Note: the PDK is modified. The flow below ran on IHP SG13G2 with a modified .lib file, in which the cells' delays, pin capacitances and power were randomly rescaled. The results are therefore not those of the original IHP SG13G2. The other PDK files (.lef, .gds, wire RC) are unchanged.

==> config.mk <==
export PLATFORM = ihp-sg13g2
export DESIGN_NAME = jtag_shift_master
export DESIGN_NICKNAME = d
export VERILOG_FILES = /design/src/rtl/jtag_pkg_hdl.sv /design/src/rtl/jtag_tck_gen.sv /design/src/rtl/jtag_shift_master.sv
export SDC_FILE = /design/constraint.sdc
export NUM_CORES = 1
export LEC_CHECK = 0
export ABC_AREA = 1
export BUFFER_PORTS_ARGS = -buffer_cell sg13g2_buf_2
export CAP_MARGIN = 5
export CELL_PAD_IN_SITES_DETAIL_PLACEMENT = 1
export CELL_PAD_IN_SITES_GLOBAL_PLACEMENT = 1
export CORE_ASPECT_RATIO = 0.6
export CORE_MARGIN = 25
export CORE_UTILIZATION = 44
export CTS_CLUSTER_DIAMETER = 40
export DETAILED_ROUTE_END_ITERATION = 7
export HOLD_SLACK_MARGIN = 0.03
export LIB_FILES = /design/modified/sg13g2_stdcell_typ_1p20V_25C.lib
export PLACE_DENSITY_LB_ADDON = 0.25
export SLEW_MARGIN = 20
export SYNTH_ARGS = -nofsm -noshare
export SYNTH_HDL_FRONTEND = slang
export SYNTH_SLANG_ARGS = --single-unit
==> constraint.sdc <==
create_clock -name clock -period 1.72 [get_ports clock]
set_clock_uncertainty 0.1 [all_clocks]
set_input_delay 0.344 -clock clock [delete_from_list [all_inputs] [get_ports clock]]
set_output_delay 0.344 -clock clock [all_outputs]
set_load 0.01 [all_outputs]
==> src/rtl/jtag_pkg_hdl.sv <==
// Shared types for the JTAG shift master: TAP state encoding, command opcodes,
// controller states and the TAP next-state function.
package jtag_pkg_hdl;

  localparam int JTAG_RESET_TMS_CNT = 5;

  typedef enum logic [3:0] {
    TLR       = 4'd0,
    RTI       = 4'd1,
    SEL_DR    = 4'd2,
    CAP_DR    = 4'd3,
    SHIFT_DR  = 4'd4,
    EXIT1_DR  = 4'd5,
    PAUSE_DR  = 4'd6,
    EXIT2_DR  = 4'd7,
    UPDATE_DR = 4'd8,
    SEL_IR    = 4'd9,
    CAP_IR    = 4'd10,
    SHIFT_IR  = 4'd11,
    EXIT1_IR  = 4'd12,
    PAUSE_IR  = 4'd13,
    EXIT2_IR  = 4'd14,
    UPDATE_IR = 4'd15
  } tap_state_t;

  typedef enum logic [1:0] {
    OP_DR    = 2'd0,
    OP_IR    = 2'd1,
    OP_RESET = 2'd2,
    OP_RSVD  = 2'd3
  } jtag_op_t;

  typedef enum logic [2:0] {
    ST_INIT  = 3'd0,
    ST_IDLE  = 3'd1,
    ST_CHECK = 3'd2,
    ST_RUN   = 3'd3,
    ST_WRAP  = 3'd4,
    ST_RESP  = 3'd5
  } ctl_state_t;

  // IEEE 1149.1 TAP transition taken at a TCK rise for the given TMS
  function automatic tap_state_t tap_next(input tap_state_t s, input logic tms);
    case (s)
      TLR:       tap_next = tms ? TLR       : RTI;
      RTI:       tap_next = tms ? SEL_DR    : RTI;
      SEL_DR:    tap_next = tms ? SEL_IR    : CAP_DR;
      CAP_DR:    tap_next = tms ? EXIT1_DR  : SHIFT_DR;
      SHIFT_DR:  tap_next = tms ? EXIT1_DR  : SHIFT_DR;
      EXIT1_DR:  tap_next = tms ? UPDATE_DR : PAUSE_DR;
      PAUSE_DR:  tap_next = tms ? EXIT2_DR  : PAUSE_DR;
      EXIT2_DR:  tap_next = tms ? UPDATE_DR : SHIFT_DR;
      UPDATE_DR: tap_next = tms ? SEL_DR    : RTI;
      SEL_IR:    tap_next = tms ? TLR       : CAP_IR;
      CAP_IR:    tap_next = tms ? EXIT1_IR  : SHIFT_IR;
      SHIFT_IR:  tap_next = tms ? EXIT1_IR  : SHIFT_IR;
      EXIT1_IR:  tap_next = tms ? UPDATE_IR : PAUSE_IR;
      PAUSE_IR:  tap_next = tms ? EXIT2_IR  : PAUSE_IR;
      EXIT2_IR:  tap_next = tms ? UPDATE_IR : SHIFT_IR;
      UPDATE_IR: tap_next = tms ? SEL_DR    : RTI;
      default:   tap_next = TLR;
    endcase
  endfunction

endpackage

==> src/rtl/jtag_tck_gen.sv <==
// TCK generator: divides the system clock by 2*CLK_DIV while run is high and
// flags the clock cycle on which TCK rises or falls. TCK parks low when stopped.
module jtag_tck_gen #(
  parameter int CLK_DIV = 2
) (
  input  logic clock,
  input  logic reset,
  input  logic run,
  output logic tck,
  output logic rise,
  output logic fall
);

  localparam int CW = (CLK_DIV > 1) ? $clog2(CLK_DIV) : 1;

  logic [CW-1:0] cnt;
  logic          wrap;

  assign wrap = run && (cnt == CW'(CLK_DIV - 1));
  assign rise = wrap && !tck;
  assign fall = wrap && tck;

  // Half-period counter; TCK toggles each time it wraps and is cleared when stopped
  always_ff @(posedge clock) begin
    if (!reset || !run) begin
      cnt <= '0;
      tck <= 1'b0;
    end else if (wrap) begin
      cnt <= '0;
      tck <= !tck;
    end else begin
      cnt <= cnt + 1'b1;
    end
  end

endmodule

==> src/rtl/jtag_shift_master.sv <==
// JTAG shift master: command/response front end driving TCK/TMS/TDI, tracking
// the TAP state and capturing TDO. Optional TRST_n output under JTAG_TRST_EN.
module jtag_shift_master
  import jtag_pkg_hdl::*;
#(
  parameter int DATA_W  = 32,
  parameter int LEN_W   = $clog2(DATA_W + 1),
  parameter int CLK_DIV = 2
) (
  input  logic              clock,
  input  logic              reset,
  input  logic              cmd_valid,
  output logic              cmd_ready,
  input  logic [1:0]        cmd_op,
  input  logic [LEN_W-1:0]  cmd_len,
  input  logic [DATA_W-1:0] cmd_data,
  output logic              rsp_valid,
  input  logic              rsp_ready,
  output logic [DATA_W-1:0] rsp_data,
  output logic              rsp_err,
  output logic [3:0]        tap_state,
  output logic              TCK,
  output logic              TMS,
  output logic              TDI,
  input  logic              TDO
`ifdef JTAG_TRST_EN
  , output logic            TRST_n
`endif
);

  localparam int IDX_W = (DATA_W > 1) ? $clog2(DATA_W) : 1;

  ctl_state_t        st;
  tap_state_t        ts;
  jtag_op_t          op_q;
  logic [LEN_W-1:0]  len_q;
  logic [DATA_W-1:0] data_q;
  logic [LEN_W-1:0]  bcnt;
  logic [2:0]        rcnt;
  logic              init_q;
  logic              run, rise, fall;
  logic              shifting, last_bit, resetting, done_rise, check_err;
  logic              scan_tms, next_tms;
  logic [IDX_W-1:0]  bidx;

  jtag_tck_gen #(.CLK_DIV(CLK_DIV)) u_tck (
    .clock (clock),
    .reset (reset),
    .run   (run),
    .tck   (TCK),
    .rise  (rise),
    .fall  (fall)
  );

  assign tap_state = ts;
  assign bidx      = bcnt[IDX_W-1:0];
  assign shifting  = (ts == SHIFT_DR) || (ts == SHIFT_IR);
  assign last_bit  = (bcnt == len_q - LEN_W'(1));
  assign resetting = init_q || (op_q == OP_RESET);
  assign check_err = (op_q == OP_RSVD) || (len_q == '0) || (len_q > LEN_W'(DATA_W));
  assign done_rise = resetting ? (rcnt == 3'(JTAG_RESET_TMS_CNT))
                               : ((ts == UPDATE_DR) || (ts == UPDATE_IR));
  assign next_tms  = resetting ? (rcnt < 3'(JTAG_RESET_TMS_CNT)) : scan_tms;

  // TMS a scan needs for the next rise, chosen from the TAP state just reached
  always_comb begin
    scan_tms = 1'b0;
    case (ts)
      RTI:                scan_tms = 1'b1;
      SEL_DR:             scan_tms = (op_q == OP_IR);
      SHIFT_DR, SHIFT_IR: scan_tms = last_bit;
      EXIT1_DR, EXIT1_IR: scan_tms = 1'b1;
      default:            scan_tms = 1'b0;
    endcase
  end

  // Control FSM: init walk, command accept/validate, TCK-strobed scan, response hold
  always_ff @(posedge clock) begin
    if (!reset) begin
      st        <= ST_INIT;
      ts        <= TLR;
      op_q      <= OP_DR;
      len_q     <= '0;
      data_q    <= '0;
      bcnt      <= '0;
      rcnt      <= '0;
      init_q    <= 1'b1;
      run       <= 1'b0;
      TMS       <= 1'b1;
      TDI       <= 1'b0;
      cmd_ready <= 1'b0;
      rsp_valid <= 1'b0;
      rsp_data  <= '0;
      rsp_err   <= 1'b0;
    end else begin
      case (st)
        ST_INIT: begin
          init_q <= 1'b1;
          rcnt   <= '0;
          run    <= 1'b1;
          st     <= ST_RUN;
        end
        ST_IDLE: begin
          if (cmd_valid && cmd_ready) begin
            cmd_ready <= 1'b0;
            op_q      <= jtag_op_t'(cmd_op);
            len_q     <= cmd_len;
            data_q    <= cmd_data;
            st        <= ST_CHECK;
          end
        end
        ST_CHECK: begin
          rsp_data <= '0;
          if (check_err) begin
            rsp_err   <= 1'b1;
            rsp_valid <= 1'b1;
            st        <= ST_RESP;
          end else begin
            rsp_err <= 1'b0;
            bcnt    <= '0;
            rcnt    <= '0;
            TMS     <= 1'b1;
            TDI     <= 1'b0;
            run     <= 1'b1;
            st      <= ST_RUN;
          end
        end
        ST_RUN: begin
          if (rise) begin
            ts <= tap_next(ts, TMS);
            if (resetting) begin
              rcnt <= rcnt + 1'b1;
            end
            if (!resetting && shifting) begin
              rsp_data[bidx] <= TDO;
              bcnt           <= bcnt + 1'b1;
            end
            if (done_rise) begin
              run <= 1'b0;
              st  <= ST_WRAP;
            end
          end else if (fall) begin
            TMS <= next_tms;
            TDI <= (!resetting && shifting) ? data_q[bidx] : 1'b0;
          end
        end
        ST_WRAP: begin
          TMS    <= 1'b0;
          TDI    <= 1'b0;
          init_q <= 1'b0;
          if (init_q) begin
            cmd_ready <= 1'b1;
            st        <= ST_IDLE;
          end else begin
            rsp_valid <= 1'b1;
            st        <= ST_RESP;
          end
        end
        ST_RESP: begin
          if (rsp_ready) begin
            rsp_valid <= 1'b0;
            rsp_err   <= 1'b0;
            rsp_data  <= '0;
            cmd_ready <= 1'b1;
            st        <= ST_IDLE;
          end
        end
        default: st <= ST_INIT;
      endcase
    end
  end

`ifdef JTAG_TRST_EN
  // TRST_n is held low through the init walk and every TAP-reset command
  always_ff @(posedge clock) begin
    if (!reset) begin
      TRST_n <= 1'b0;
    end else if (st == ST_CHECK && !check_err && op_q == OP_RESET) begin
      TRST_n <= 1'b0;
    end else if (st == ST_WRAP) begin
      TRST_n <= 1'b1;
    end
  end
`endif

endmodule
==> ihp-sg13g2_excerpts/config.mk <==
# Excerpt of ihp-sg13g2/config.mk
# A value set with ?= is a default, which the design's own settings replace.
export DONT_USE_CELLS += \
sg13g2_lgcp_1 \
sg13g2_sighold \
sg13g2_slgcp_1 \
sg13g2_dfrbp_2
export IO_PLACER_V ?= Metal2
export IO_PLACER_H ?= Metal3
export MIN_ROUTING_LAYER    ?= Metal2
export MAX_ROUTING_LAYER    ?= Metal5
==> ihp-sg13g2_excerpts/tech.lef <==
# Excerpt of ihp-sg13g2/lef/sg13g2_tech.lef
LAYER Metal1
  TYPE ROUTING ;
  DIRECTION HORIZONTAL ;
  PITCH 0.42 ;
  WIDTH 0.16 ;
END Metal1
LAYER Metal2
  TYPE ROUTING ;
  DIRECTION VERTICAL ;
  PITCH 0.48 ;
  WIDTH 0.20 ;
END Metal2
LAYER Metal3
  TYPE ROUTING ;
  DIRECTION HORIZONTAL ;
  PITCH 0.42 ;
  WIDTH 0.20 ;
END Metal3
LAYER Metal4
  TYPE ROUTING ;
  DIRECTION VERTICAL ;
  PITCH 0.48 ;
  WIDTH 0.20 ;
END Metal4
LAYER Metal5
  TYPE ROUTING ;
  DIRECTION HORIZONTAL ;
  PITCH 0.42 ;
  WIDTH 0.20 ;
END Metal5
# Excerpt of ihp-sg13g2/lef/sg13g2_stdcell.lef
SITE CoreSite
  CLASS CORE ;
  SIZE 0.48 BY 3.78 ;
END CoreSite
==> ihp-sg13g2_excerpts/setRC.tcl <==
# Excerpt of ihp-sg13g2/setRC.tcl
# Resistance in kohm and capacitance in pF, per um of wire. Final timing uses extracted values instead.
set_layer_rc -layer Metal2 -resistance 2.53519E-03 -capacitance 1.69121E-04
set_layer_rc -layer Metal3 -resistance 1.54329E-03 -capacitance 1.82832E-04
set_layer_rc -layer Metal4 -resistance 6.31424E-04 -capacitance 1.66454E-04
set_layer_rc -layer Metal5 -resistance 6.84051E-04 -capacitance 8.57431E-05
set_wire_rc -signal -resistance 2.07259E-03 -capacitance 1.73072E-04
set_wire_rc -clock -resistance 2.48603E-03 -capacitance 1.44812E-04
==> ihp-sg13g2_excerpts/modified/cells.lib <==
/* modified .lib: these are not the original PDK's values */
/* An excerpt, not the whole library; the values are the modified ones that the flow read. Cells:
   for some kinds of gate, the type with the most instances after synthesis of the first run. It
   also covers part of the worst setup path after synthesis of the first run. Some of that path's
   arcs have their delay table, with only the index points near the path's slews and loads. Of an
   arc's conditions, only those that set its delay on the path are kept. Further tables are
   examples, with their first few index points only. Everything else is left out. */
/* /design/modified/sg13g2_stdcell_typ_1p20V_25C.lib (modified) */
library (sg13g2_stdcell_typ_1p20V_25C) {
  delay_model : table_lookup;
  capacitive_load_unit (1,pf);
  leakage_power_unit : "1pW";
  time_unit : "1ns";
  voltage_unit : "1V";
  input_threshold_pct_fall : 50;
  input_threshold_pct_rise : 50;
  nom_voltage : 1.2;
  output_threshold_pct_fall : 50;
  output_threshold_pct_rise : 50;
  slew_lower_threshold_pct_fall : 20;
  slew_lower_threshold_pct_rise : 20;
  slew_upper_threshold_pct_fall : 80;
  slew_upper_threshold_pct_rise : 80;
  power_lut_template (POWER_7x7ds1) {
    variable_1 : input_transition_time;
    variable_2 : total_output_net_capacitance;
  }
  lu_table_template (TIMING_DELAY_7x7ds1) {
    variable_1 : input_net_transition;
    variable_2 : total_output_net_capacitance;
  }
  power_lut_template (passive_POWER_7x1ds1) {
    variable_1 : input_transition_time;
  }
  cell (sg13g2_a22oi_1) {
    area : 10.8486;
    cell_leakage_power : 63.8779;
    pin (Y) {
      direction : "output";
      function : "!((A1*A2)+(B1*B2))";
      max_capacitance : 0.3;
      timing () {
        related_pin : "A1";
        timing_sense : negative_unate;
        timing_type : combinational;
        when : "(A2 * B1)";
        cell_fall (TIMING_DELAY_7x7ds1) {
          index_1 ("0.0186, 0.0966");
          index_2 ("0.001, 0.0234");
          values ( \
            "0.0431541, 0.13548", \
            "0.0738036, 0.176258" \
          );
        }
      }
      internal_power () {
        related_pin : "B2";
        rise_power (POWER_7x7ds1) {
          index_1 ("0.0186, 0.0966");
          index_2 ("0.001, 0.0234, 0.039");
          values ( \
            "0.0030705, 0.00336044, 0.00334644", \
            "0.00275628, 0.00309213, 0.00316382" \
          );
        }
      }
    }
    pin (A1) {
      direction : "input";
      capacitance : 0.00294843;
      rise_capacitance : 0.00292654;
      fall_capacitance : 0.00297032;
    }
    pin (A2) {
      direction : "input";
      capacitance : 0.00294091;
      rise_capacitance : 0.00298971;
      fall_capacitance : 0.00289211;
    }
    pin (B1) {
      direction : "input";
      capacitance : 0.00288598;
      rise_capacitance : 0.0030163;
      fall_capacitance : 0.00275567;
    }
    pin (B2) {
      direction : "input";
      capacitance : 0.00286462;
      rise_capacitance : 0.00292485;
      fall_capacitance : 0.0028044;
    }
  }
  cell (sg13g2_and3_1) {
    area : 12.7008;
    cell_leakage_power : 64.5313;
    pin (X) {
      direction : "output";
      function : "(A*B*C)";
      max_capacitance : 0.3;
      timing () {
        related_pin : "A";
        timing_sense : positive_unate;
        timing_type : combinational;
        cell_rise (TIMING_DELAY_7x7ds1) {
          index_1 ("0.0186, 0.0966, 0.174");
          index_2 ("0.001, 0.0234");
          values ( \
            "0.100688, 0.185369", \
            "0.136304, 0.221556", \
            "0.162231, 0.249202" \
          );
        }
      }
    }
    pin (A) {
      direction : "input";
      capacitance : 0.00311894;
      rise_capacitance : 0.00311018;
      fall_capacitance : 0.00312768;
    }
    pin (B) {
      direction : "input";
      capacitance : 0.00309272;
      rise_capacitance : 0.00314453;
      fall_capacitance : 0.00304092;
    }
    pin (C) {
      direction : "input";
      capacitance : 0.00310265;
      rise_capacitance : 0.00316923;
      fall_capacitance : 0.00303607;
    }
  }
  cell (sg13g2_buf_1) {
    area : 7.2576;
    cell_leakage_power : 45.23;
    pin (X) {
      direction : "output";
      function : "A";
      max_capacitance : 0.3;
    }
    pin (A) {
      direction : "input";
      capacitance : 0.00312348;
      rise_capacitance : 0.00316397;
      fall_capacitance : 0.00308299;
    }
  }
  cell (sg13g2_buf_2) {
    area : 9.072;
    pin (X) {
      direction : "output";
      function : "A";
      max_capacitance : 0.6;
      timing () {
        related_pin : "A";
        timing_sense : positive_unate;
        timing_type : combinational;
        cell_rise (TIMING_DELAY_7x7ds1) {
          index_1 ("0.0186, 0.0966, 0.174");
          index_2 ("0.001, 0.0468, 0.078");
          values ( \
            "0.0403692, 0.0908654, 0.122376", \
            "0.067326, 0.118601, 0.150077", \
            "0.0847678, 0.137109, 0.168633" \
          );
        }
      }
    }
    pin (A) {
      direction : "input";
      capacitance : 0.00361458;
      rise_capacitance : 0.00367494;
      fall_capacitance : 0.00355422;
    }
  }
  cell (sg13g2_dfrbpq_1) {
    area : 48.9888;
    cell_leakage_power : 199.101;
    pin (Q) {
      direction : "output";
      function : "IQ";
      max_capacitance : 0.3;
      timing () {
        related_pin : "CLK";
        timing_sense : non_unate;
        timing_type : rising_edge;
        cell_rise (TIMING_DELAY_7x7ds1) {
          index_1 ("0.0186, 0.0966");
          index_2 ("0.0234, 0.039");
          values ( \
            "0.230418, 0.275467", \
            "0.27009, 0.315259" \
          );
        }
      }
    }
    pin (CLK) {
      direction : "input";
      capacitance : 0.00271429;
      rise_capacitance : 0.00290996;
      fall_capacitance : 0.002486;
      internal_power () {
        rise_power (passive_POWER_7x1ds1) {
          index_1 ("0.0186, 0.0966");
          values ( \
            "0.0194424, 0.0187625" \
          );
        }
      }
    }
    pin (D) {
      direction : "input";
      capacitance : 0.00139123;
      rise_capacitance : 0.00138134;
      fall_capacitance : 0.00140113;
    }
    pin (RESET_B) {
      direction : "input";
      capacitance : 0.00498493;
      rise_capacitance : 0.00499466;
      fall_capacitance : 0.00497681;
    }
    ff (IQ,IQN) {
      clear : "RESET_B'";
      clocked_on : "CLK";
      next_state : "D";
    }
  }
  cell (sg13g2_inv_1) {
    area : 5.4432;
    cell_leakage_power : 35.9118;
    pin (Y) {
      direction : "output";
      function : "!(A)";
      max_capacitance : 0.3;
      timing () {
        related_pin : "A";
        timing_sense : negative_unate;
        timing_type : combinational;
        cell_fall (TIMING_DELAY_7x7ds1) {
          index_1 ("0.0186, 0.0966, 0.174");
          index_2 ("0.001, 0.0234");
          values ( \
            "0.0182931, 0.0663763", \
            "0.0365095, 0.108422", \
            "0.0463743, 0.139743" \
          );
        }
      }
    }
    pin (A) {
      direction : "input";
      capacitance : 0.00329757;
      rise_capacitance : 0.00335708;
      fall_capacitance : 0.00323807;
    }
  }
  cell (sg13g2_nand2_1) {
    area : 7.2576;
    cell_leakage_power : 50.3723;
    pin (Y) {
      direction : "output";
      function : "!(A*B)";
      max_capacitance : 0.3;
      timing () {
        related_pin : "A";
        timing_sense : negative_unate;
        timing_type : combinational;
        cell_rise (TIMING_DELAY_7x7ds1) {
          index_1 ("0.0186, 0.0966, 0.174");
          index_2 ("0.001, 0.0234, 0.039");
          values ( \
            "0.0229452, 0.0877289, 0.131397", \
            "0.0441427, 0.130808, 0.176034", \
            "0.0547211, 0.164941, 0.215568" \
          );
        }
      }
    }
    pin (A) {
      direction : "input";
      capacitance : 0.00271277;
      rise_capacitance : 0.00275198;
      fall_capacitance : 0.00267357;
    }
    pin (B) {
      direction : "input";
      capacitance : 0.00279943;
      rise_capacitance : 0.00291027;
      fall_capacitance : 0.00268859;
    }
  }
  cell (sg13g2_nor2_1) {
    area : 7.2576;
    cell_leakage_power : 39.8033;
    pin (Y) {
      direction : "output";
      function : "!(A+B)";
      max_capacitance : 0.3;
      internal_power () {
        related_pin : "B";
        rise_power (POWER_7x7ds1) {
          index_1 ("0.0186, 0.0966, 0.174");
          index_2 ("0.001, 0.0234");
          values ( \
            "0.0023832, 0.00282896", \
            "0.0022942, 0.00255872", \
            "0.00245861, 0.00253512" \
          );
        }
      }
    }
    pin (A) {
      direction : "input";
      capacitance : 0.00383126;
      rise_capacitance : 0.00379535;
      fall_capacitance : 0.00386717;
    }
    pin (B) {
      direction : "input";
      capacitance : 0.00367802;
      rise_capacitance : 0.00377089;
      fall_capacitance : 0.00358513;
    }
  }
  cell (sg13g2_nor3_2) {
    area : 16.3296;
    pin (Y) {
      direction : "output";
      function : "!(A+B+C)";
      max_capacitance : 0.6;
      timing () {
        related_pin : "C";
        timing_sense : negative_unate;
        timing_type : combinational;
        cell_rise (TIMING_DELAY_7x7ds1) {
          index_1 ("0.0186, 0.0966");
          index_2 ("0.001, 0.0468");
          values ( \
            "0.0305566, 0.167327", \
            "0.0458881, 0.186674" \
          );
        }
      }
    }
    pin (A) {
      direction : "input";
      capacitance : 0.00725721;
      rise_capacitance : 0.00717433;
      fall_capacitance : 0.00734009;
    }
    pin (B) {
      direction : "input";
      capacitance : 0.00724727;
      rise_capacitance : 0.00724519;
      fall_capacitance : 0.00724933;
    }
    pin (C) {
      direction : "input";
      capacitance : 0.00702053;
      rise_capacitance : 0.00723637;
      fall_capacitance : 0.00680468;
    }
  }
  cell (sg13g2_o21ai_1) {
    area : 9.072;
    cell_leakage_power : 60.7872;
    pin (Y) {
      direction : "output";
      function : "!((A1+A2)*B1)";
      max_capacitance : 0.3;
      timing () {
        related_pin : "A1";
        timing_sense : negative_unate;
        timing_type : combinational;
        cell_rise (TIMING_DELAY_7x7ds1) {
          index_1 ("0.0186, 0.0966");
          index_2 ("0.001, 0.0234, 0.039");
          values ( \
            "0.0782046, 0.261644, 0.387251", \
            "0.111558, 0.299557, 0.425496" \
          );
        }
      }
    }
    pin (A1) {
      direction : "input";
      capacitance : 0.00337155;
      rise_capacitance : 0.00346418;
      fall_capacitance : 0.00327892;
    }
    pin (A2) {
      direction : "input";
      capacitance : 0.0033406;
      rise_capacitance : 0.00352754;
      fall_capacitance : 0.00315366;
    }
    pin (B1) {
      direction : "input";
      capacitance : 0.00320963;
      rise_capacitance : 0.00329962;
      fall_capacitance : 0.00311964;
    }
  }
  cell (sg13g2_or4_1) {
    area : 14.5152;
    cell_leakage_power : 68.26;
    pin (X) {
      direction : "output";
      function : "(A+B+C+D)";
      max_capacitance : 0.3;
      timing () {
        related_pin : "A";
        timing_sense : positive_unate;
        timing_type : combinational;
        cell_rise (TIMING_DELAY_7x7ds1) {
          index_1 ("0.0186, 0.0966");
          index_2 ("0.001, 0.0234, 0.039");
          values ( \
            "0.0439075, 0.0891742, 0.117894", \
            "0.0719095, 0.117077, 0.145807" \
          );
        }
      }
    }
    pin (A) {
      direction : "input";
      capacitance : 0.00284664;
      rise_capacitance : 0.00286112;
      fall_capacitance : 0.00283215;
    }
    pin (B) {
      direction : "input";
      capacitance : 0.00274687;
      rise_capacitance : 0.00278548;
      fall_capacitance : 0.00270827;
    }
    pin (C) {
      direction : "input";
      capacitance : 0.00271083;
      rise_capacitance : 0.00276691;
      fall_capacitance : 0.00265476;
    }
    pin (D) {
      direction : "input";
      capacitance : 0.00262052;
      rise_capacitance : 0.00273523;
      fall_capacitance : 0.00250581;
    }
  }
  cell (sg13g2_tiehi) {
    area : 7.2576;
    cell_leakage_power : 20.3231;
    pin (L_HI) {
      direction : "output";
      function : "1";
    }
  }
  cell (sg13g2_xnor2_1) {
    area : 14.5152;
    cell_leakage_power : 87.6452;
    pin (Y) {
      direction : "output";
      function : "!(A^B)";
      max_capacitance : 0.3;
      timing () {
        related_pin : "A";
        timing_sense : non_unate;
        timing_type : combinational;
        cell_rise (TIMING_DELAY_7x7ds1) {
          index_1 ("0.0186, 0.0966, 0.174");
          index_2 ("0.001, 0.0234");
          values ( \
            "0.0391652, 0.134219", \
            "0.0589952, 0.15738", \
            "0.071314, 0.177384" \
          );
        }
      }
    }
    pin (A) {
      direction : "input";
      capacitance : 0.00708346;
      rise_capacitance : 0.00712527;
      fall_capacitance : 0.00704164;
    }
    pin (B) {
      direction : "input";
      capacitance : 0.00641127;
      rise_capacitance : 0.00643811;
      fall_capacitance : 0.00638443;
    }
  }
}
The following results are with the modified .lib, not the original.
The excerpt's cells in the synthesized netlist of the first run.
Instances and area: nor2_1 (number 239, area of all instances 1734.6 um2); dfrbpq_1 (number 97, area of all instances 4751.9 um2); inv_1 (number 52, area of all instances 283.0 um2); a22oi_1 (number 51, area of all instances 553.3 um2); o21ai_1 (number 34, area of all instances 308.4 um2); buf_1 (number 24, area of all instances 174.2 um2); nand2_1 (number 17, area of all instances 123.4 um2); xnor2_1 (number 8, area of all instances 116.1 um2); buf_2 (number 8, area of all instances 72.6 um2); nor3_2 (number 3, area of all instances 49.0 um2); and3_1 (number 2, area of all instances 25.4 um2); or4_1 (number 1, area of all instances 14.5 um2); tiehi (number 1, area of all instances 7.3 um2); other types (10) (number 152, area of all instances 1397.1 um2); all cells (number 689, area of all instances 9610.8 um2).

Cell delays on the worst setup path before layout of the first run. OpenSTA, ideal clock, no wires.

Path kind: reg-to-reg. Launch clock arrival: 0.0000 ns.

Arc by arc: dfrbpq_1 (pins CLK->Q, edges rise->rise, slew at the input 0.0000 ns, fanout 7, load 0.0381 pF, arc delay 0.2634 ns, output arrival 0.2634 ns); inv_2 (pins A->Y, edges rise->fall, slew at the input 0.1684 ns, fanout 5, load 0.0176 pF, arc delay 0.0744 ns, output arrival 0.3378 ns); nor3_1 (pins C->Y, edges fall->rise, slew at the input 0.0535 ns, fanout 2, load 0.0066 pF, arc delay 0.0771 ns, output arrival 0.4149 ns); nor2_1 (pins A->Y, edges rise->fall, slew at the input 0.0834 ns, fanout 1, load 0.0036 pF, arc delay 0.0362 ns, output arrival 0.4511 ns); nor2b_1 (pins A->Y, edges fall->rise, slew at the input 0.0229 ns, fanout 1, load 0.0034 pF, arc delay 0.0334 ns, output arrival 0.4846 ns); inv_1 (pins A->Y, edges rise->fall, slew at the input 0.0313 ns, fanout 2, load 0.0074 pF, arc delay 0.0361 ns, output arrival 0.5207 ns); nor2_1 (pins B->Y, edges fall->rise, slew at the input 0.0287 ns, fanout 2, load 0.0065 pF, arc delay 0.0472 ns, output arrival 0.5678 ns); nor2_1 (pins B->Y, edges rise->fall, slew at the input 0.0497 ns, fanout 3, load 0.0180 pF, arc delay 0.0510 ns, output arrival 0.6188 ns); nor3_2 (pins C->Y, edges fall->rise, slew at the input 0.0469 ns, fanout 6, load 0.0194 pF, arc delay 0.0918 ns, output arrival 0.7106 ns); inv_1 (pins A->Y, edges rise->fall, slew at the input 0.1045 ns, fanout 1, load 0.0068 pF, arc delay 0.0567 ns, output arrival 0.7673 ns); nor3_2 (pins C->Y, edges fall->rise, slew at the input 0.0395 ns, fanout 5, load 0.0169 pF, arc delay 0.0825 ns, output arrival 0.8498 ns); buf_2 (pins A->X, edges rise->rise, slew at the input 0.0939 ns, fanout 10, load 0.0293 pF, arc delay 0.0980 ns, output arrival 0.9478 ns); a22oi_1 (pins A1->Y, edges rise->fall, slew at the input 0.0515 ns, fanout 1, load 0.0036 pF, arc delay 0.0672 ns, output arrival 1.0150 ns); nor2_1 (pins B->Y, edges fall->rise, slew at the input 0.0571 ns, fanout 1, load 0.0014 pF, arc delay 0.0324 ns, output arrival 1.0474 ns).

Arrival: 1.0474 ns. Data required time: 1.4979 ns. Setup slack: 0.4505 ns.

The following results are with the modified .lib, not the original.
==> impl_metrics.py, run 1 <==
metrics = {
    "outcome": {
        "outcome": "finished, violations left",
        "violations": "fanout limit",
    },
    "worst_setup_path": {
        "reg2reg_depth": 12,
        "reg2reg_slack_ns": 0.14,
        "crit_type": "flop to flop",
        "r2r_end": "rsp_data[14]",
        "critPathMaxStageDelay_ns": 0.27,
        "critPathMaxFanout": 8,
        "end_kind": "flop",
        "path_buf_inv": 4,
        "cp.required_ns": 1.74,
        "cp_slowest_cell": "dfrbpq_1",
        "r2r_start": "tap_state[0]",
        "cp_common_cell": "nor2_1",
        "worstPathArrival_ns": 1.60,
        "cp-start-kind": "flop",
        "cp_cell_sequence": "inv_1 > nand2_1 > nor2b_1 > inv_1 > nor2_1 > nor2_1 > nor3_2 > buf_1 > buf_1 > o21ai_1 > a22oi_1 > nor2_1",
        "critPathTopFamily": "simple AND/OR/NAND/NOR gates",
    },
    "die": {
        "num_io_pins": 87,
        "die-area_um2": 39610,
        "core_area_um2": 20840,
        "start_util_pct": 46.13,
        "die_height_um": 164.5,
        "dieWidth_um": 240.8,
        "rows": 29,
        "tap_cells": 0,
    },
    "synthesis": {
        "synth_comb_area_leader": "simple AND/OR/NAND/NOR gates",
        "synthTopCellsByCount": "nor2_1, dfrbpq_1, nor3_1",
        "synth_cells": 689,
        "synthesis.area_um2": 9613,
        "yosysMostFrequentCell": "nor2_1",
        "ys_warn_count": 1,
        "synth_top_area_cell": "dfrbpq_1",
        "avgSynthCellArea_um2": 13.95,
        "synth_compound_area_share_pct": 11.51,
        "ys_seq_elements": 97,
        "synth.area.mux_share_pct": 0,
        "synth_simple_gate_area_share_pct": 31.79,
        "synth_area_leaders": "dfrbpq_1, nor2_1, nor3_1",
        "yosysSeqAreaShare_pct": 49.44,
        "synth_ff_type": "dfrbpq_1",
        "synth_top_cell_area_share_pct": 49.44,
        "synth_cell_types": 23,
        "synth-xor-area-share_pct": 1.208,
    },
    "finish": {
        "final_layout_size_suffix_gt1_share_pct": 12.89,
        "fillers": 1517,
        "num_antenna_cells": 0,
        "finalNetCount": 971,
        "syn2layout_area_growth_pct": 26.95,
        "instances_no_fill": 939,
    },
    "drt": {
        "drc": 0,
        "dr_wl_metal4_um": 475,
        "dr.first_iter.drc_count": 280,
        "via_count": 5456,
        "wl_metal3_mm": 11.25,
        "drt-metal2-wl_mm": 13.78,
        "wl_per_cell_um": 27.17,
        "routed_wl_mm": 25.51,
        "ant_nets": 0,
        "first_pass_iters": 4,
        "via_per_inst": 5.810,
    },
    "grt": {
        "grt_max_degree": 17,
        "grt_overflow_total": 0,
        "grt_pass1_vias": 5733,
        "track_usage_pct": 8.666,
        "antenna_found_initial": 0,
        "grt_pass1_wl_mm": 39.95,
    },
    "job": {
        "maxCapViolCount": 0,
    },
    "sta": {
        "relSlewSlack_pct": 87.45,
        "tightest_slew_ns": 0.3146,
        "slew_violations": 0,
        "tns_ns": 0,
        "fin_crit_ns": 1.583,
        "finalSetupViolCount": 0,
        "post-route-period-util_pct": 92.03,
        "hold_viol_final": 0,
        "setup_ws_ns": 0.1370,
        "hold_ws_ns": 0.1260,
        "drv_fanout": 1,
        "max_freq_ghz": 0.6317,
    },
    "clock_tree": {
        "cts.path.max_buffers": 2,
        "cts_tree": "done",
        "htree_levels": 4,
        "cts_made_buffers": 17,
        "cts_sinks": 97,
        "clock_latency_ns": 0.25,
        "hold_buffers": 0,
        "root_buffer": "buf_8",
        "clkSlewWorstSetupHoldPaths_ns": 0.02,
    },
    "power_and_ir_drop": {
        "switching_power_uw": 2305,
        "irDropWorstVdd_uv": 18130,
        "p_per_area_nw_per_um2": 1014,
        "seq_power_share_pct": 52.0,
        "intPower_uw": 10070,
        "clkPwrFrac_pct": 30.3,
        "p_comb_share_pct": 17.6,
        "p_leak_uw": 0.1831,
        "swShare_pct": 18.62,
    },
    "hold_path": {
        "hold_class": "input port to flop",
        "hp-start": "reset",
        "hold_depth": 2,
        "hold_end": "init_q",
    },
    "place": {
        "port_buffers": 86,
        "gp_congestion": 0.4977,
        "dp_slack_ns": 0.01315,
        "dp_hpwl_mm": 20.20,
        "dp_cells": 900,
    },
}
-- cell type report --
type	count	area, µm²	share of cell area (%)
Inverter	58	326.6	2.676
Timing Repair Buffer	154	1281	10.50
Multi-Input combinational cell	501	4280	35.07
Clock buffer	32	858.2	7.032
Tie cell	97	704.0	5.769
Sequential cell	97	4754	38.95
-- flip-flops by register name (all words and copies together) (netlist names) --
signal and cells:
rsp_data 32, TMS 1, len_q 6, rsp_err 1
init_q 1, rcnt 3, data_q 32, u_tck.cnt 1
st 3, TDI 1, run 1, cmd_ready 1
bcnt 6, u_tck.tck 1, rsp_valid 1, op_q 2
tap_state 4
-- power by group through the flow --
stage | Clock, µW | Sequential, µW | Combinational (µW)
2_1_floorplan | 0 | 6420 | 1510
3_3_place_gp | 0 | 6460 | 2030
3_5_place_dp | 0 | 6470 | 2110
4_1_cts | 3780 | 6440 | 2140
5_1_grt | 3880 | 6470 | 2430
6_report | 3760 | 6440 | 2180
-- metrics by stage --
step | cell area (µm²) | utilization [%] | total power (µW)
final | 12200 | 58.57 | 12370
after global routing | 12200 | 58.57 | 12770
after CTS | 12180 | 58.46 | 12350
after detailed placement | 11290 | 54.18 | 8579
after global placement | 11290 | 54.18 | 8486
after floorplan | 10310 | - | 7930
-- worst register-to-register path: cells and delay by family (launching register included) --
kind,cells,stage delay (ns)
compound gates,2,0.24
simple gates,6,0.43
flops,1,0.27
buf+inv,4,0.43
-- per-layer routing --
layer | GRT usage, % | part of all wire (%) | vias to the layer above
Metal1 | - | - | 2759
Metal2 | 22.14 | 54 | 2583
Metal3 | 13.54 | 44 | 114
Metal4 | 0.03380 | 1.9 | 0
Metal5 | 0 | 0 | -
-- cell families (layout without fill, tap and decap cells) --
kind of cell	count (synthesis)	after routing
AND/OR/NAND/NOR	381	381
buffers and inverters	90	244
AO/OA/AOI/OAI	112	112
other	1	97
XOR/XNOR	8	8
flip-flops	97	97
-- repair_timing --
action	in CTS	in global routing
setup buffers	4	3
cloned	0	0
gates resized for setup	0	1
pin swaps	1	2
setup endpoints to repair	1	37
-- cell usage in the layout (no fill, tap or decap) --
| cell type | n |
|---|---|
| tiehi | 97 |
| nor4_1 | 8 |
| buf_1 | 79 |
| nor2_2 | 4 |
| o21ai_1 | 34 |
| a22oi_1 | 51 |
| nor2_1 | 239 |
| or4_1 | 1 |
| buf_2 | 90 |
| nor3_1 | 80 |
| xnor2_1 | 8 |
| and3_1 | 2 |
| dfrbpq_2 | 1 |
| nand2b_1 | 3 |
| inv_1 | 52 |
| a21oi_1 | 27 |
| nand3_1 | 3 |
| nand2_1 | 17 |
| buf_16 | 16 |
| buf_8 | 1 |
| nand3b_1 | 2 |
| and2_1 | 1 |
| inv_2 | 6 |
| nor3_2 | 3 |
| dfrbpq_1 | 96 |
| nor2b_1 | 18 |
-- how the worst max path moves through the flow --
| stage | startpoint | end | slack (ns) | cells past startpoint |
|---|---|---|---|---|
| detailed placement | tap_state[3] | rsp_data[27] | 0.01 | 13 |
| global route | tap_state[0] | rsp_data[27] | -0.01 | 13 |
| finish | tap_state[0] | rsp_data[14] | 0.14 | 12 |
| CTS | tap_state[3] | rsp_data[19] | 0.07 | 14 |
| global placement | cmd_valid | data_q[15] | 0.17 | 10 |
| floorplan | tap_state[2] | rsp_data[4] | 0.45 | 13 |
Note: power is estimated with default switching activity, not from simulation.
==> inputs of run 2 (changes only) <==
--- a/config.mk
+++ b/config.mk
@@ -5,14 +5,13 @@
 export SDC_FILE = /design/constraint.sdc
 export NUM_CORES = 1
 export LEC_CHECK = 0
-export ABC_AREA = 1
 export BUFFER_PORTS_ARGS = -buffer_cell sg13g2_buf_2
 export CAP_MARGIN = 5
 export CELL_PAD_IN_SITES_DETAIL_PLACEMENT = 1
 export CELL_PAD_IN_SITES_GLOBAL_PLACEMENT = 1
 export CORE_ASPECT_RATIO = 0.6
 export CORE_MARGIN = 25
-export CORE_UTILIZATION = 44
+export CORE_UTILIZATION = 46
 export CTS_CLUSTER_DIAMETER = 40
 export DETAILED_ROUTE_END_ITERATION = 7
 export HOLD_SLACK_MARGIN = 0.03
The following results are with the modified .lib, not the original.
==> impl_metrics.py, run 2 <==
metrics = {
    "clock_tree": {
        "clock_latency_ns": 0.24,
        "cts.repair.resized": 0,
        "postCtsSetupRepairBufs": 0,
        "root_buffer": "buf_8",
        "hold_buffers": 0,
        "cts_made_buffers": 17,
        "cts.path.max_buffers": 2,
        "cts_sinks": 97,
        "clkSlewWorstSetupHoldPaths_ns": 0.02,
        "htree_levels": 4,
        "cts_tree": "done",
    },
    "worst_setup_path": {
        "cp_cell_sequence": "buf_1 > nor2_1 > a22oi_1 > nor3_2 > buf_1 > buf_1 > nand4_1 > a221oi_1",
        "critPathMaxStageDelay_ns": 0.21,
        "critPathMaxFanout": 7,
        "crit_type": "flop to flop",
        "cp.required_ns": 1.70,
        "path_buf_inv": 3,
        "end_kind": "flop",
        "cp_common_cell": "buf_1",
        "worstPathArrival_ns": 1.58,
        "critPathTopFamily": "simple AND/OR/NAND/NOR gates",
        "cp-start-kind": "flop",
        "cp_slowest_cell": "a22oi_1",
    },
    "sta": {
        "grt_setup_unrepaired": "false",
        "slew_violations": 0,
        "hold_viol_final": 0,
        "finalSetupViolCount": 0,
        "tns_ns": 0,
        "max_freq_ghz": 0.6257,
        "tightest_slew_ns": 0.3204,
        "drv_fanout": 1,
        "relSlewSlack_pct": 87.22,
        "setup_ws_ns": 0.1218,
        "post-route-period-util_pct": 92.92,
        "fin_crit_ns": 1.598,
    },
    "job": {
        "maxCapViolCount": 0,
    },
    "die": {
        "tap_cells": 0,
        "num_io_pins": 87,
        "core_area_um2": 20890,
        "rows": 29,
        "die-area_um2": 39790,
        "start_util_pct": 48.41,
        "die_height_um": 164.8,
        "dieWidth_um": 241.4,
    },
    "synthesis": {
        "synth_comb_area_leader": "simple AND/OR/NAND/NOR gates",
        "ys_seq_elements": 97,
        "synth_compound_area_share_pct": 18.64,
        "synth_top_cell_area_share_pct": 47.00,
        "synth-xor-area-share_pct": 0.8613,
        "ys_warn_count": 1,
        "avgSynthCellArea_um2": 15.11,
        "yosysMostFrequentCell": "a21oi_1",
        "synthesis.area_um2": 10110,
        "synth.area.mux_share_pct": 3.481,
        "yosysSeqAreaShare_pct": 47.00,
        "synth_area_leaders": "dfrbpq_1, a21oi_1, nand2_1",
        "synth_simple_gate_area_share_pct": 23.61,
        "synth_top_area_cell": "dfrbpq_1",
        "synth_ff_type": "dfrbpq_1",
        "synth_cell_types": 32,
        "synth_cells": 669,
        "synthTopCellsByCount": "a21oi_1, dfrbpq_1, nand2_1",
    },
    "finish": {
        "instances_no_fill": 900,
        "syn2layout_area_growth_pct": 23.92,
        "layout_commonest_cell": "a21oi_1",
        "reg_top3": "data_q x32, rsp_data x32",
        "stdcell_area_um2": 12530,
        "num_antenna_cells": 0,
        "final_layout_size_suffix_gt1_share_pct": 13.22,
        "mostFrequentLayoutCells": "a21oi_1, dfrbpq_1, tiehi, nand2_1, buf_2",
        "finalNetCount": 932,
    },
    "place": {
        "dp_hpwl_mm": 19.48,
        "gp_congestion": 0.5011,
        "dp_cells": 868,
        "dp_slack_ns": 0.2164,
        "port_buffers": 86,
        "postPlaceCellArea_um2": 11670,
    },
    "drt": {
        "routed_wl_mm": 25.55,
        "wl_metal3_mm": 10.75,
        "ant_nets": 0,
        "via_per_inst": 6.047,
        "first_pass_iters": 5,
        "drt-metal2-wl_mm": 13.90,
        "dr_wl_metal4_um": 866,
        "dr.first_iter.drc_count": 326,
        "wl_per_cell_um": 28.39,
        "via_count": 5442,
        "drc": 0,
    },
    "grt": {
        "track_usage_pct": 8.807,
        "grt_use_metal4_pct": 0.07867,
        "grt_busiest_layer": "Metal2",
        "antenna_found_initial": 0,
        "grt_pass1_vias": 5814,
        "grt_overflow_total": 0,
        "grt_pass1_wl_mm": 40.40,
        "grt_use_metal3_pct": 13.12,
        "grt_max_degree": 17,
        "grt_use_metal2_pct": 23.30,
    },
    "outcome": {
        "violations": "fanout limit",
        "outcome": "finished, violations left",
    },
    "power_and_ir_drop": {
        "p_leak_uw": 0.1847,
        "irDropWorstVdd_uv": 12630,
        "p_per_area_nw_per_um2": 832.0,
    },
    "hold_path": {
        "hold_class": "input port to flop",
    },
}
==> run 2: metal layers <==
metal | vias up | part of all wire (%)
Metal5 | - | 0.14
Metal4 | 2 | 3.4
Metal3 | 158 | 42
Metal2 | 2549 | 54
Metal1 | 2733 | -
==> run 2: logic make-up (layout without fill, tap and decap cells) <==
family	after synthesis	in the layout
AND/OR/NAND/NOR	270	270
AO/OA/AOI/OAI	199	199
flip-flops	97	97
buffers and inverters	81	216
multiplexers	15	15
XOR/XNOR	6	6
other	1	97
==> run 2: area by class of cell <==
type / instances / area (µm²)
clock buffers: 32 / 858.2
tie cells: 97 / 704.0
multi-input cells: 490 / 4712
fillers: 1447 / 8359
inverters: 17 / 92.53
repair buffers: 167 / 1412
flip-flops and latches: 97 / 4752
==> run 2: worst reg2reg max path, stage by stage (launching register included) <==
cell and delay, ns:
dfrbpq_1 0.20, buf_1 0.11, nor2_1 0.10, a22oi_1 0.22, nor3_2 0.17, buf_1 0.11, buf_1 0.10, nand4_1 0.14
a221oi_1 0.19
==> run 2: worst paths after layout <==
kind,startpoint,end,slack [ns],depth (start not counted)
worst min register to register,data_q[4],data_q[4],0.21,2
worst min-delay path,cmd_data[4],data_q[4],0.16,3
worst max-delay path,tap_state[0],bcnt[4],0.12,8
worst max register to register,tap_state[0],bcnt[4],0.12,8
==> run 2: report_power, final <==
part	switching [µW]	internal, µW
sequential	65.5	5620
combinational	521	487
clock	815	2920
==> run 2: through the flow <==
step	utilization (%)	total power [µW]	hold WS [ns]
finish	59.98	10420	0.1559
global route	59.98	10650	0.1344
CTS	59.98	10450	0.1274
detailed placement	55.88	6688	0.2039
global placement	55.88	6661	0.1837
floorplan	-	6403	0.1672
==> inputs of run 3 (changes only) <==
--- a/config.mk
+++ b/config.mk
@@ -16,7 +16,7 @@
 export DETAILED_ROUTE_END_ITERATION = 7
 export HOLD_SLACK_MARGIN = 0.03
 export LIB_FILES = /design/modified/sg13g2_stdcell_typ_1p20V_25C.lib
-export PLACE_DENSITY_LB_ADDON = 0.25
+export PLACE_DENSITY = 0.9
 export SLEW_MARGIN = 20
 export SYNTH_ARGS = -nofsm -noshare
 export SYNTH_HDL_FRONTEND = slang
The following results are with the modified .lib, not the original.
==> impl_metrics.py, run 3 (synthesis gave the netlist of run 2 again) <==
metrics = {
    "drt": {
        "wl_per_cell_um": 29.55,
        "via_count": 5471,
        "drc": 0,
        "via_per_inst": 6.106,
        "routed_wl_mm": 26.48,
        "wl_metal3_mm": 11.13,
        "dr.first_iter.drc_count": 321,
        "drt-metal2-wl_mm": 14.37,
        "ant_nets": 0,
        "first_pass_iters": 4,
        "dr_wl_metal4_um": 905,
    },
    "die": {
        "tap_cells": 0,
        "num_io_pins": 87,
        "dieWidth_um": 241.4,
        "die_height_um": 164.8,
        "die-area_um2": 39790,
        "core_area_um2": 20890,
        "rows": 29,
        "start_util_pct": 48.41,
    },
    "grt": {
        "grt_overflow_total": 0,
        "antenna_found_initial": 0,
        "grt_pass1_wl_mm": 41.03,
        "grt_max_degree": 17,
        "track_usage_pct": 8.929,
        "grt_pass1_vias": 5789,
    },
    "finish": {
        "seq_area_um2": 4752,
        "stdcell_area_um2": 12470,
        "finalNetCount": 928,
        "mostFrequentLayoutCells": "a21oi_1, dfrbpq_1, tiehi, nand2_1, buf_2",
        "final_layout_size_suffix_gt1_share_pct": 12.95,
        "syn2layout_area_growth_pct": 23.34,
        "multi_input_area_um2": 4712,
        "reg_top3": "data_q x32, rsp_data x32",
        "num_antenna_cells": 0,
        "layout_commonest_cell": "a21oi_1",
        "fillers": 1444,
    },
    "worst_setup_path": {
        "path_buf_inv": 0,
        "reg2reg_depth": 6,
        "cp.required_ns": 1.72,
        "end_kind": "flop",
        "cp_slowest_cell": "and3_1",
        "reg2reg_slack_ns": 0.18,
        "critPathMaxFanout": 8,
        "crit_type": "flop to flop",
        "worstPathArrival_ns": 1.54,
        "r2r_start": "tap_state[0]",
        "critPathTopFamily": "simple AND/OR/NAND/NOR gates",
        "r2r_end": "rsp_data[10]",
        "critPathMaxStageDelay_ns": 0.34,
        "cp-start-kind": "flop",
        "cp_cell_sequence": "and2_1 > a22oi_1 > nor3_2 > and3_1 > nand2_1 > a21oi_1",
    },
    "clock_tree": {
        "root_buffer": "buf_8",
        "hold_buffers": 0,
        "htree_levels": 4,
        "cts.path.max_buffers": 2,
        "cts_made_buffers": 17,
        "clock_latency_ns": 0.25,
        "cts_tree": "done",
        "postCtsSetupRepairBufs": 0,
        "cts_sinks": 97,
        "cts.repair.resized": 0,
        "clkSlewWorstSetupHoldPaths_ns": 0.02,
    },
    "place": {
        "port_buffers": 86,
        "postPlaceCellArea_um2": 11610,
        "dp_hpwl_mm": 20.00,
        "gp_congestion": 0.4999,
    },
    "power_and_ir_drop": {
        "irDropWorstVdd_uv": 22280,
        "p_per_area_nw_per_um2": 832.2,
        "p_leak_uw": 0.1846,
    },
    "sta": {
        "drv_fanout": 1,
        "relSlewSlack_pct": 86.17,
        "post-route-period-util_pct": 89.33,
        "fin_crit_ns": 1.537,
        "slew_violations": 0,
        "max_freq_ghz": 0.6508,
        "hold_viol_final": 0,
        "tns_ns": 0,
        "tightest_slew_ns": 0.3467,
        "grt_setup_unrepaired": "false",
        "finalSetupViolCount": 0,
    },
    "job": {
        "maxCapViolCount": 0,
    },
    "hold_path": {
        "hold_end": "data_q[8]",
        "hold_class": "input port to flop",
        "hp-start": "cmd_data[8]",
        "hold_depth": 3,
    },
    "outcome": {
        "outcome": "finished, violations left",
        "violations": "fanout limit",
    },
}
==> run 3: worst register-to-register path, stage delays in order, from the launching register on <==
cell	delay, ns
dfrbpq_1	0.22
and2_1	0.16
a22oi_1	0.18
nor3_2	0.19
and3_1	0.34
nand2_1	0.10
a21oi_1	0.10
==> run 3: power breakdown <==
part,switching (µW),internal (µW),total [µW]
registers,66.0,5620,5680
logic,512,440,951
clock network,825,2920,3740
total,1400,8980,10400
==> run 3: how the worst max path moves through the flow <==
stage | startpoint | endpoint | depth (start not counted)
floorplan | tap_state[3] | bcnt[3] | 8
global placement | tap_state[1] | rsp_data[6] | 6
detailed placement | tap_state[0] | rsp_data[14] | 6
CTS | tap_state[3] | rsp_data[10] | 6
global route | tap_state[3] | rsp_data[10] | 6
finish | tap_state[0] | rsp_data[10] | 6
==> run 3: layout make-up <==
class | count | share of cell area, %
repair buffers | 163 | 10.85
tie cells | 97 | 5.644
inverters | 17 | 0.7419
flip-flops and latches | 97 | 38.10
clock buffers | 32 | 6.881
multi-input cells | 490 | 37.78
==> run 3: through the flow <==
stage / utilization [%] / hold WS [ns] / setup slack [ns] / instances / power, µW
6_report: 59.71 / 0.1475 / 0.1835 / 896 / 10380
5_1_grt: 59.71 / 0.1327 / 0.03992 / 896 / 10580
4_1_cts: 59.71 / 0.1340 / 0.1977 / 896 / 10390
3_5_place_dp: 55.60 / 0.1973 / 0.2267 / 864 / 6641
3_3_place_gp: 55.60 / 0.1795 / 0.3416 / 864 / 6604
2_1_floorplan: - / 0.1672 / 0.4797 / 765 / 6403
==> run 3: layer usage <==
metal | vias to the layer above | share of wire (%) | global-route usage [%]
Metal5 | - | 0.26 | 0
Metal3 | 146 | 42 | 13.18
Metal2 | 2582 | 54 | 23.67
Metal1 | 2738 | - | -
Metal4 | 5 | 3.4 | 0.1798
